$ cat config.mk
export PLATFORM = ihp-sg13g2
export DESIGN_NAME = char_transmit_control_flat
export DESIGN_NICKNAME = d
export VERILOG_FILES = /design/src/rtl/char_transmit_control_pkg.sv /design/src/rtl/char_transmit_control_if.sv /design/src/rtl/char_transmit_control_bit_counter.sv /design/src/rtl/char_transmit_control.sv /design/src/flat_wrapper.sv
export SDC_FILE = /design/constraint.sdc
export NUM_CORES = 1
export LEC_CHECK = 0
export BUFFER_PORTS_ARGS = -buffer_cell sg13g2_buf_2
export CORE_UTILIZATION = 60
export DETAILED_ROUTE_END_ITERATION = 10
export PLACE_DENSITY = 0.86
export SETUP_SLACK_MARGIN = 0.3
export SLEW_MARGIN = 40
export SYNTH_ARGS = -nofsm -noshare
export SYNTH_HDL_FRONTEND = slang
export SYNTH_SLANG_ARGS = --single-unit
$ cat constraint.sdc
create_clock -name clk -period 1.9 [get_ports clk]
set_input_delay 0.095 -clock clk [delete_from_list [all_inputs] [get_ports clk]]
set_output_delay 0.095 -clock clk [all_outputs]
set_load 0.02 [all_outputs]
$ cat src/rtl/char_transmit_control_pkg.sv
// Shared UART constants and the transmitter state type.
// The receive path imports the same constants.
package uart_pkg;

  localparam int OVERSAMPLE = 16;
  localparam int DATA_BITS  = 8;
  localparam int FRAME_BITS = DATA_BITS + 2;
  localparam int BSC_W      = $clog2(OVERSAMPLE);
  localparam int BIC_W      = 4;

  localparam logic [BIC_W-1:0] STOP_BIC      = BIC_W'(FRAME_BITS - 1);
  localparam logic [BIC_W-1:0] LAST_DATA_BIC = BIC_W'(DATA_BITS);
  localparam logic [BSC_W-1:0] LAST_BSC      = BSC_W'(OVERSAMPLE - 1);

  typedef enum logic [1:0] {
    IDLE  = 2'd0,
    START = 2'd1,
    DATA  = 2'd2,
    STOP  = 2'd3
  } tx_state_e;

endpackage

$ cat src/rtl/char_transmit_control_if.sv
// Processor-side data port plus serial line and bit-position status.
interface char_transmit_control_if;

  logic                           tick;
  logic                           load;
  logic [uart_pkg::DATA_BITS-1:0] txData;
  logic                           ready;
  logic                           busy;
  logic                           serialOut;
  logic                           charSent;
  logic [uart_pkg::BIC_W-1:0]     BIC;
  logic [uart_pkg::BSC_W-1:0]     BSC;

  modport master (
    output tick, load, txData,
    input  ready, busy, serialOut, charSent, BIC, BSC
  );

  modport slave (
    input  tick, load, txData,
    output ready, busy, serialOut, charSent, BIC, BSC
  );

endinterface

$ cat src/rtl/char_transmit_control_bit_counter.sv
// Combined bit identification / bit sample counter for the transmitter.
// BSC counts oversample ticks inside a bit, BIC counts bits inside a frame.
module tx_bit_counter
  import uart_pkg::*;
(
  input  logic             clk,
  input  logic             reset,
  input  logic             tick_i,
  input  logic             en_i,
  input  logic             clr_i,
  output logic [BIC_W-1:0] bic_o,
  output logic [BSC_W-1:0] bsc_o,
  output logic             bitDone_o,
  output logic             frameDone_o
);

  logic [BIC_W-1:0] bic_q, bic_d;
  logic [BSC_W-1:0] bsc_q, bsc_d;
  logic             step;

  assign step        = en_i && tick_i;
  assign bitDone_o   = step && (bsc_q == LAST_BSC);
  assign frameDone_o = bitDone_o && (bic_q == STOP_BIC);
  assign bic_o       = bic_q;
  assign bsc_o       = bsc_q;

  // Next count: clear wins, otherwise advance BSC on a tick and BIC on its wrap.
  always_comb begin
    bic_d = bic_q;
    bsc_d = bsc_q;
    if (clr_i) begin
      bic_d = '0;
      bsc_d = '0;
    end else if (step) begin
      bsc_d = bsc_q + BSC_W'(1);
      if (bitDone_o) bic_d = bic_q + BIC_W'(1);
    end
  end

  // Counter registers.
  always_ff @(posedge clk or negedge reset) begin
    if (!reset) begin
      bic_q <= '0;
      bsc_q <= '0;
    end else begin
      bic_q <= bic_d;
      bsc_q <= bsc_d;
    end
  end

endmodule

$ cat src/rtl/char_transmit_control.sv
// Serial character transmitter: one-deep holding register feeding a shift
// register that drives start, 8 data bits LSB first, and a stop bit.
module char_transmit_control
  import uart_pkg::*;
(
  input  logic                   clk,
  input  logic                   reset,
  char_transmit_control_if.slave bus
);

  tx_state_e              state_q;
  logic [DATA_BITS-1:0]   hold_q;
  logic [DATA_BITS-1:0]   shift_q;
  logic                   ready_q;
  logic                   serial_q;
  logic                   charSent_q;

  logic [BIC_W-1:0]       bic;
  logic [BSC_W-1:0]       bsc;
  logic                   bit_done;
  logic                   frame_done;
  logic                   bic_bad;
  logic                   load_acc;
  logic                   cnt_clr;
  logic                   cnt_en;

  // ready is registered, so a load during a transfer edge sees ready=0.
  assign load_acc = bus.load && ready_q;
  assign bic_bad  = (bic > STOP_BIC);
  assign cnt_en   = (state_q != IDLE);
  // Hold counters at zero in IDLE; restart them at every frame boundary.
  assign cnt_clr  = (state_q == IDLE) || frame_done || bic_bad;

  tx_bit_counter u_cnt (
    .clk         (clk),
    .reset       (reset),
    .tick_i      (bus.tick),
    .en_i        (cnt_en),
    .clr_i       (cnt_clr),
    .bic_o       (bic),
    .bsc_o       (bsc),
    .bitDone_o   (bit_done),
    .frameDone_o (frame_done)
  );

  // Frame sequencing, holding/shift registers and the registered line driver.
  always_ff @(posedge clk or negedge reset) begin
    if (!reset) begin
      state_q    <= IDLE;
      hold_q     <= '0;
      shift_q    <= '0;
      ready_q    <= 1'b1;
      serial_q   <= 1'b1;
      charSent_q <= 1'b0;
    end else begin
      charSent_q <= 1'b0;
      if (load_acc) begin
        hold_q  <= bus.txData;
        ready_q <= 1'b0;
      end
      case (state_q)
        IDLE: begin
          if (!ready_q) begin
            shift_q  <= hold_q;
            ready_q  <= 1'b1;
            serial_q <= 1'b0;
            state_q  <= START;
          end
        end
        START, DATA, STOP: begin
          if (bic_bad) begin
            state_q  <= IDLE;
            serial_q <= 1'b1;
          end else if (frame_done) begin
            charSent_q <= 1'b1;
            if (!ready_q) begin
              // Next byte already waiting: start bit follows with no gap.
              shift_q  <= hold_q;
              ready_q  <= 1'b1;
              serial_q <= 1'b0;
              state_q  <= START;
            end else begin
              serial_q <= 1'b1;
              state_q  <= IDLE;
            end
          end else if (bit_done) begin
            if (bic == LAST_DATA_BIC) begin
              serial_q <= 1'b1;
              state_q  <= STOP;
            end else begin
              serial_q <= shift_q[0];
              shift_q  <= shift_q >> 1;
              state_q  <= DATA;
            end
          end
        end
        default: begin
          state_q  <= IDLE;
          serial_q <= 1'b1;
        end
      endcase
    end
  end

  assign bus.ready     = ready_q;
  assign bus.busy      = (state_q != IDLE);
  assign bus.serialOut = serial_q;
  assign bus.charSent  = charSent_q;
  assign bus.BIC       = bic;
  assign bus.BSC       = bsc;

endmodule

$ cat src/flat_wrapper.sv
// flat-port wrapper written by rule: the top's interface ports become plain ports
module char_transmit_control_flat import uart_pkg::*;
  (clk, reset, bus_tick, bus_load, bus_txData, bus_ready, bus_busy, bus_serialOut, bus_charSent, bus_BIC, bus_BSC);
  char_transmit_control_if bus_i ();
  input  logic clk;
  input  logic reset;
  input wire logic [$bits(bus_i.tick)-1:0] bus_tick;
  input wire logic [$bits(bus_i.load)-1:0] bus_load;
  input wire logic [$bits(bus_i.txData)-1:0] bus_txData;
  output wire logic [$bits(bus_i.ready)-1:0] bus_ready;
  output wire logic [$bits(bus_i.busy)-1:0] bus_busy;
  output wire logic [$bits(bus_i.serialOut)-1:0] bus_serialOut;
  output wire logic [$bits(bus_i.charSent)-1:0] bus_charSent;
  output wire logic [$bits(bus_i.BIC)-1:0] bus_BIC;
  output wire logic [$bits(bus_i.BSC)-1:0] bus_BSC;
  assign bus_i.tick = bus_tick;
  assign bus_i.load = bus_load;
  assign bus_i.txData = bus_txData;
  assign bus_ready = bus_i.ready;
  assign bus_busy = bus_i.busy;
  assign bus_serialOut = bus_i.serialOut;
  assign bus_charSent = bus_i.charSent;
  assign bus_BIC = bus_i.BIC;
  assign bus_BSC = bus_i.BSC;
  char_transmit_control u_core (.clk(clk), .reset(reset), .bus(bus_i));
endmodule
==> metrics.cfg, run 1 <==
[final_layout]
n_fill_cell = 180
seqCellArea_um2 = 1420
multi_input_area_um2 = 1030
finalInstanceArea_um2 = 2890
diodes = 0
syn_to_final_growth_pct = 11.8
nets = 186
instances_no_fill = 175
mostFrequentLayoutCells = 32 x buf_2, 29 x dfrbpq_1, 19 x nor2_1, 16 x inv_1, 16 x mux2_1
final_common_cell = buf_2
drive_above_1_share_pct = 21.7

[route]
drt_iter0_drc = 89
dr.pass1.iters = 4
wl_metal2_mm = 2.21
viasPerCell = 6.23
drc_errors = 0
ant_nets = 0
routedWlPerCell_um = 24.5
metal4_length_um = 286
wl_metal3_mm = 1.78
wl_mm = 4.28
num_vias = 1090

[synth]
avgSynthCellArea_um2 = 18.6
synth_nets = 151
synthCells = 139
ys_warn_count = 1
ys_ff_latch = 29
syn_area_um2 = 2580
synth.distinct_cells = 27
synth_seq_area_share_pct = 55.0

[timing]
setup_tns_ps = 0
hold_violations = 0
fin_ws_ps = 486
finalCriticalPeriod_ps = 1410
fmax_ghz = 0.707
drv_fanout = 0
maxSlewHeadroom_pct = 84.9
skew_ps = 13.7
tightestPinTransition_ps = 380
rsz0062_at_grt = no
setup_violations = 0
timing.final.crit_share_pct = 74.4
drv_slew = 0

[pwr]
power.static_leakage_nw = 82.4
max-vdd-ir-drop_uv = 4790
p_per_area_nw_per_um2 = 680

[placed_design]
dpl_worst_slack_ps = 364
gp_congestion = 0.474
dp.cells = 162
dp_hpwl_mm = 3.30
placed_area_um2 = 2770
io_buffers = 23

[cts]
clockRootBuffer = buf_2
hold_buffers = 0
clock-sinks = 29
clkTransAtPathRegs_ps = 50
cts-resized-gates = 0
cts_max_level = 3
clock_path_buffers = 2
cts_setup_buffers = 0
cts_tree = done
cts_made_buffers = 9
clk_latency_ps = 220

[min_path]
hold_end = u_core.hold_q[0]
hp-class = in2reg
min_path_cells = 2
hold_start = bus_txData[0]

[die]
num_rows = 16
core_region_area_um2 = 3950
die_height_um = 101
io_pins = 24
start_util_pct = 65.4
nWellTaps = 0
die_x_um = 101
die-area_um2 = 10100

[worst_setup_path]
path_cells = nand4_1 -> or3_2 -> o21ai_1 -> buf_4 -> mux2_1 -> a22oi_1
critPathArrivalTime_ps = 1490
r2r_start = u_core.u_cnt.bic_o[0]
rr_endpoint = u_core.shift_q[3]
end_kind = register
crit_family = simple AND/OR/NAND/NOR gates
cp.required_ps = 1970
path_max_fanout = 7
cp_num_buf_inv = 1
critical_path_class = reg2reg
reg2reg_slack_ps = 490
max_stage_delay_ps = 250
start_kind = register
cp_slowest_cell = dfrbpq_1
reg2reg_depth = 6

[global_route]
antenna_found_initial = 0
grt_pass1_wl_mm = 6.88
grt_use_total_pct = 6.50
grt_remaining_overflow = 0
grt_max_degree = 9
grt_pass1_vias = 1131

[status]
status = finished clean

[job]
max_cap_violations = 0

## cell families after synthesis
logic type / count (synthesis) / share of synthesized area [%]
simple gates: 45 / 15.7
flops: 29 / 55.0
compound gates: 23 / 8.85
buf+inv: 19 / 5.20
mux: 16 / 11.2
xor+xnor: 7 / 3.94
## Yosys cell counts
| master | instances | area [um^2] |
|---|---|---|
| nand4_1 | 3 | 32.7 |
| buf_4 | 2 | 29.0 |
| o21ai_1 | 8 | 72.6 |
| a22oi_1 | 7 | 75.9 |
| xor2_1 | 2 | 29.0 |
| nor3_2 | 1 | 16.3 |
| nand3_1 | 3 | 27.2 |
| dfrbpq_1 | 29 | 1420 |
| a21oi_1 | 6 | 54.4 |
| or3_2 | 1 | 14.5 |
| inv_4 | 1 | 10.9 |
| buf_1 | 2 | 14.5 |
| and4_1 | 1 | 14.5 |
| and3_1 | 3 | 38.1 |
| buf_2 | 1 | 9.07 |
| xnor2_1 | 5 | 72.6 |
| mux2_1 | 16 | 290 |
| nand2b_1 | 1 | 9.07 |
| nor2_1 | 19 | 138 |
| nand2_1 | 5 | 36.3 |
| a21o_1 | 2 | 25.4 |
| nor2_2 | 2 | 21.8 |
| inv_1 | 13 | 70.8 |
| or2_1 | 3 | 27.2 |
| nand3b_1 | 1 | 12.7 |
| nor2b_1 | 1 | 9.07 |
| and2_1 | 1 | 9.07 |
## state kept, by name, summed over array words and instances (netlist names)
| signal | count |
|---|---|
| u_core.shift_q | 8 |
| u_core.u_cnt.bsc_o | 4 |
| u_core.bus.ready | 1 |
| u_core.u_cnt.bic_o | 4 |
| u_core.state_q | 2 |
| u_core.bus.serialOut | 1 |
| u_core.hold_q | 8 |
| u_core.bus.charSent | 1 |
## through the flow
step	total power [W]	hold WS, ps	utilization, %
6_report	0.00196	68.8	73.1
3_3_place_gp	0.00170	283	70.3
3_5_place_dp	0.00173	284	70.3
5_1_grt	0.00207	35.3	73.1
2_1_floorplan	0.00161	192	-
4_1_cts	0.00196	63.0	72.7
## worst max-delay path by stage
| stage | slack [ps] | start | endpoint | cells after the start |
|---|---|---|---|---|
| 2_1_floorplan | 670 | u_core.u_cnt.bic_o[0] | u_core.shift_q[4] | 6 |
| 3_3_place_gp | 490 | u_core.u_cnt.bic_o[0] | u_core.shift_q[2] | 5 |
| 3_5_place_dp | 360 | u_core.u_cnt.bic_o[0] | u_core.shift_q[3] | 5 |
| 4_1_cts | 310 | u_core.u_cnt.bic_o[0] | u_core.shift_q[3] | 5 |
| 5_1_grt | 350 | u_core.u_cnt.bic_o[0] | u_core.shift_q[3] | 5 |
| 6_report | 490 | u_core.u_cnt.bic_o[0] | u_core.shift_q[3] | 6 |
## report_power, final
| part | internal (W) | switching (W) | total (W) |
|---|---|---|---|
| Combinational | 0.000265 | 0.000292 | 0.000557 |
| Sequential | 0.00110 | 0.0000762 | 0.00118 |
| Clock | 0.0000974 | 0.000132 | 0.000229 |
## layer usage
layer	track usage [%]	share of wire, %
Metal5	0	0.19
Metal4	0.643	6.7
Metal3	10.1	42
Metal2	16.1	52
## cell type report
type,instances,area share [%]
multi-input cells,91,35.6
repair buffers,29,8.99
flip-flops and latches,29,49.2
inverters,14,2.83
clock buffers,9,2.83
clock inverters,3,0.566
Power figures use the tool's default switching activity.
==> run 2, diff against run 1 <==
--- a/config.mk
+++ b/config.mk
@@ -5,10 +5,11 @@
 export SDC_FILE = /design/constraint.sdc
 export NUM_CORES = 1
 export LEC_CHECK = 0
+export ABC_AREA = 1
 export BUFFER_PORTS_ARGS = -buffer_cell sg13g2_buf_2
-export CORE_UTILIZATION = 60
+export CORE_UTILIZATION = 56
 export DETAILED_ROUTE_END_ITERATION = 10
-export PLACE_DENSITY = 0.86
+export PLACE_DENSITY = 0.81
 export SETUP_SLACK_MARGIN = 0.3
 export SLEW_MARGIN = 40
 export SYNTH_ARGS = -nofsm -noshare
==> constraint.sdc (replaced) <==
create_clock -name clk -period 1.4 [get_ports clk]
set_input_delay 0.07 -clock clk [delete_from_list [all_inputs] [get_ports clk]]
set_output_delay 0.07 -clock clk [all_outputs]
set_load 0.02 [all_outputs]
==> metrics.cfg, run 2 <==
[synth]
synth_commonest_cells = 48 x nand2_1, 29 x dfrbpq_1, 17 x nor2_1
synth-xor-area-share_pct = 0.546
synth_top_area_share_pct = 53.5
synth_compound_area_share_pct = 4.10
ys_warn_count = 1
synth_nets = 180
synthCells = 168
synthMuxAreaShare_pct = 5.46
synth_seq_area_share_pct = 53.5
yosysTopAreaCell = dfrbpq_1
ys_ff_latch = 29
synth_comb_area_leader = simple AND/OR/NAND/NOR gates
yosys.area_share.simple_pct = 30.3
synth_ff_type = dfrbpq_1
avgSynthCellArea_um2 = 15.8
syn_area_um2 = 2660
yosysMostFrequentCell = nand2_1
synth.distinct_cells = 22
synth.area.top_cells = dfrbpq_1 53%, nand2_1 13%, mux2_1 5.5%

[timing]
finalCriticalPeriod_ps = 1150
setup_violations = 0
timing.final.crit_share_pct = 82.5
fin_ws_ps = 245
skew_ps = 7.41
drv_fanout = 0
fmax_ghz = 0.866
hold_violations = 0
hold_slack_ps = 32.1
setup_tns_ps = 0
drv_slew = 0
maxSlewHeadroom_pct = 91.0
rsz0062_at_grt = yes
tightestPinTransition_ps = 227

[die]
start_util_pct = 60.6
die_height_um = 104
io_pins = 24
num_rows = 17
die-area_um2 = 10800
die_x_um = 104
core_region_area_um2 = 4380
nWellTaps = 0

[route]
routedWlPerCell_um = 23.0
num_vias = 1391
viasPerCell = 5.94
ant_nets = 0
drt_iter0_drc = 110
drc_errors = 0
wl_mm = 5.37
dr.pass1.iters = 4

[cts]
clock-sinks = 29
cts_made_buffers = 9
clock_path_buffers = 2
cts_max_level = 3
clockRootBuffer = buf_2
clk_latency_ps = 230
cts_tree = done
hold_buffers = 0
clkTransAtPathRegs_ps = 50

[worst_setup_path]
reg2reg_depth = 10
crit_family = simple AND/OR/NAND/NOR gates
r2r_start = u_core.u_cnt.bsc_o[1]
critPathArrivalTime_ps = 1270
cp_num_cells = 10
start_kind = register
reg2reg_slack_ps = 250
cp_num_buf_inv = 3
rr_endpoint = u_core.state_q[0]
critical_path_class = reg2reg
end_kind = register
path_max_fanout = 3
max_stage_delay_ps = 200
cp-startpoint = u_core.u_cnt.bsc_o[1]
crit_top_cell = buf_1
cp.required_ps = 1510
cp_slowest_cell = dfrbpq_2
path_cells = nand2_2 -> nor3_2 -> buf_1 -> buf_1 -> buf_1 -> nand4_1 -> nand2_2 -> nor2_2 -> nand2b_1 -> nand2_1

[final_layout]
syn_to_final_growth_pct = 21.9
nets = 245
final_common_cell = nand2_1
reg_top3 = u_core.hold_q x8, u_core.shift_q x8
diodes = 0
mostFrequentLayoutCells = 42 x nand2_1, 37 x buf_2, 28 x buf_1, 22 x dfrbpq_1, 17 x inv_1
instances_no_fill = 234
drive_above_1_share_pct = 30.3

[global_route]
grt_pass1_wl_mm = 8.10
grt_remaining_overflow = 0
grt_pass1_vias = 1324
antenna_found_initial = 0
grt_max_degree = 9
grt_use_total_pct = 6.94

[pwr]
power.static_leakage_nw = 91.1
clock_power_share_pct = 10.2
power_switching_w = 0.000956
switching_share_pct = 30.6
seqPwrFrac_pct = 52.9
max-vdd-ir-drop_uv = 16500
combPwrFrac_pct = 36.9
p_per_area_nw_per_um2 = 964
power_w = 0.00312
p_int_w = 0.00217

[min_path]
min_path_cells = 2
hp-class = in2reg
hold_start = bus_txData[3]
hold_end = u_core.hold_q[3]

[placed_design]
gp_congestion = 0.470
dp_hpwl_mm = 3.63
dp.cells = 196
io_buffers = 23
dpl_worst_slack_ps = 166

[job]
max_cap_violations = 0

[status]
status = finished clean

[run 2: logic make-up (layout without fill, tap and decap cells)]
kind of cell	Yosys count	count (layout)
AOI/OAI and AO/OA	12	12
and+or+nand+nor	98	98
DFF	29	29
xor gates and xnor gates	1	1
buffers and inverters	20	86
muxes	8	8
[run 2: worst max-delay path by stage]
stage	slack (ps)	to
3_3_place_gp	220	u_core.state_q[0]
6_report	250	u_core.state_q[0]
4_1_cts	300	u_core.state_q[0]
5_1_grt	150	u_core.state_q[0]
3_5_place_dp	170	u_core.state_q[1]
2_1_floorplan	320	u_core.shift_q[5]
[run 2: what timing repair did]
item                                    in CTS  in global routing
gates resized for setup                      6                 20
setup buffers                               16                 10
endpoints found under the setup margin      19                 19
pin swaps                                    6                  7
[run 2: cell type report]
type | count | area, um^2
flip-flops and latches | 29 | 1430
fillers | 206 | 1140
multi-input cells | 119 | 1110
repair buffers | 58 | 495
inverters | 16 | 98.0
clock buffers | 9 | 81.6
clock inverters | 3 | 16.3
[run 2: through the flow]
step / utilization, % / area, um^2
global placement: 65.3 / 2860
finish: 73.9 / 3240
global route: 73.9 / 3240
detailed placement: 65.3 / 2860
CTS: 70.9 / 3110
floorplan: - / 2660
[run 2: power groups by stage]
stage	clock network (W)	logic (W)	registers, W
5_1_grt	0.000368	0.00126	0.00167
3_3_place_gp	0	0.000863	0.00165
2_1_floorplan	0	0.000695	0.00165
6_report	0.000317	0.00115	0.00165
3_5_place_dp	0	0.000902	0.00166
4_1_cts	0.000325	0.00103	0.00165
[run 2: layer usage]
| layer | global-route usage [%] | routed length, um | up-vias |
|---|---|---|---|
| Metal5 | 0 | 0 | - |
| Metal4 | 0.498 | 393 | 0 |
| Metal2 | 19.4 | 2980 | 621 |
| Metal1 | - | - | 686 |
| Metal3 | 9.29 | 2000 | 84 |
==> run 3, diff against run 2 <==
--- a/config.mk
+++ b/config.mk
@@ -5,7 +5,7 @@
 export SDC_FILE = /design/constraint.sdc
 export NUM_CORES = 1
 export LEC_CHECK = 0
-export ABC_AREA = 1
+export ABC_AREA = 0
 export BUFFER_PORTS_ARGS = -buffer_cell sg13g2_buf_2
 export CORE_UTILIZATION = 56
 export DETAILED_ROUTE_END_ITERATION = 10
==> constraint.sdc (replaced) <==
create_clock -name clk -period 1.1 [get_ports clk]
set_input_delay 0.055 -clock clk [delete_from_list [all_inputs] [get_ports clk]]
set_output_delay 0.055 -clock clk [all_outputs]
set_load 0.02 [all_outputs]
==> metrics.cfg, run 3 (synthesis gave the netlist of run 1 again) <==
[timing]
skew_ps = 6.80
hold_violations = 0
setup_violations = 7
finalCriticalPeriod_ps = 1130
rsz0062_at_grt = yes
drv_slew = 0
timing.final.crit_share_pct = 103
tightestPinTransition_ps = 234
fin_ws_ps = -29.7
drv_fanout = 0
fmax_ghz = 0.885
maxSlewHeadroom_pct = 90.7

[route]
viasPerCell = 5.79
wl_mm = 4.31
num_vias = 1169
routedWlPerCell_um = 21.3
drc_errors = 0
drt_iter0_drc = 60
ant_nets = 0
dr.pass1.iters = 4

[global_route]
grt_use_total_pct = 6.19
antenna_found_initial = 0
grt_remaining_overflow = 0
grt_pass1_vias = 1196
use_metal2_pct = 16.6
grt_max_degree = 9
grt_pass1_wl_mm = 7.29
busiest_layer = Metal2
grt.metal3_usage_pct = 9.14
grt_use_metal4_pct = 0

[worst_setup_path]
critPathArrivalTime_ps = 1220
r2r_start = u_core.u_cnt.bsc_o[1]
end_kind = register
cp.required_ps = 1190
path_cells = nand4_1 -> or3_2 -> o21ai_1 -> buf_4 -> mux2_1 -> a22oi_1
critical_path_class = reg2reg
max_stage_delay_ps = 200
crit_family = simple AND/OR/NAND/NOR gates
cp_num_buf_inv = 1
cp-startpoint = u_core.u_cnt.bsc_o[1]
path_max_fanout = 7
cp_slowest_cell = dfrbpq_2
start_kind = register

[placed_design]
dp_hpwl_mm = 3.33
io_buffers = 23
placed_area_um2 = 2940
gp_congestion = 0.495

[die]
die_height_um = 103
die_x_um = 103
nWellTaps = 0
die-area_um2 = 10600
core_region_area_um2 = 4320
start_util_pct = 59.8
num_rows = 17
io_pins = 24

[status]
violations = setup timing
status = complete, but fails checks

[cts]
clkTransAtPathRegs_ps = 50
clk_latency_ps = 220
clock-sinks = 29
cts_tree = done
cts_max_level = 3
clockRootBuffer = buf_2
cts_made_buffers = 9
clock_path_buffers = 2

[final_layout]
multi_input_area_um2 = 1060
syn_to_final_growth_pct = 23.5
final_common_cell = buf_2
diodes = 0
reg_top3 = u_core.hold_q x8, u_core.shift_q x8
seqCellArea_um2 = 1430
finalInstanceArea_um2 = 3190
nets = 209
n_fill_cell = 187
drive_above_1_share_pct = 31.2
mostFrequentLayoutCells = 37 x buf_2, 23 x buf_1, 22 x dfrbpq_1, 16 x mux2_1, 15 x inv_1

[pwr]
p_per_area_nw_per_um2 = 1130
power_w = 0.00359
seqPwrFrac_pct = 56.8
switching_share_pct = 25.4
clock_power_share_pct = 12.7
max-vdd-ir-drop_uv = 7060
combPwrFrac_pct = 30.5
power_switching_w = 0.000914
p_int_w = 0.00268
power.static_leakage_nw = 93.2

[job]
max_cap_violations = 0

[min_path]
hp-class = in2reg
hold_start = bus_txData[1]

==> run 3: timing repair <==
action,4_1_cts,5_1_grt
endpoints found under the hold margin,0,1
endpoints found under the setup margin,30,29
gates cloned,0,0
gates resized for setup,8,15
hold buffers,0,1
setup buffers,1,2
pin swaps,9,18
==> run 3: final timing paths <==
kind	end	slack, ps	cells past startpoint
max	u_core.shift_q[6]	-30	6
min	u_core.hold_q[1]	20	2
max reg2reg	u_core.shift_q[6]	-30	6
min reg2reg	u_core.shift_q[4]	310	2
max in group asynchronous	u_core.bus.charSent	720	2
min in group asynchronous	u_core.u_cnt.bsc_o[3]	70	1
==> run 3: routing by layer <==
layer	vias up	wire length, um	part of all wire, %
Metal5	-	0	0
Metal4	0	175	4.1
Metal3	38	1830	42
Metal2	518	2310	54
Metal1	613	-	-
==> run 3: worst reg2reg max path, stage by stage, from the launching register on <==
cell      delay, ps
dfrbpq_2        200
nand4_1         130
or3_2           190
o21ai_1         100
buf_4           140
mux2_1          170
a22oi_1          80
==> run 3: stage by stage <==
step	instances	TNS (ps)	worst slack (ps)	utilization, %	hold WS, ps
3_5_place_dp	182	-107	-21.4	68.0	244
6_report	202	-89.8	-29.7	73.8	24.9
4_1_cts	199	-100	-29.6	71.7	19.1
5_1_grt	202	-847	-88.2	73.8	-4.06
2_1_floorplan	139	-493	-74.4	-	152
3_3_place_gp	182	-3.20	-2.55	68.0	244
==> run 3: layout make-up <==
class                      count  area share (%)
clock buffer                  13            3.47
inverter                      14            2.62
sequential                    29            45.0
clock inverter                 3           0.512
multi-input combinational     91            33.2
timing repair buffer          52            15.2
==> run 3: power groups by stage <==
stage                     sequential (W)  clock [W]  combinational [W]
final                            0.00204   0.000456            0.00110
after global routing             0.00207   0.000511            0.00121
after CTS                        0.00204   0.000462            0.00104
after detailed placement         0.00205          0            0.00101
after global placement           0.00204          0           0.000970
after floorplan                  0.00202          0           0.000789
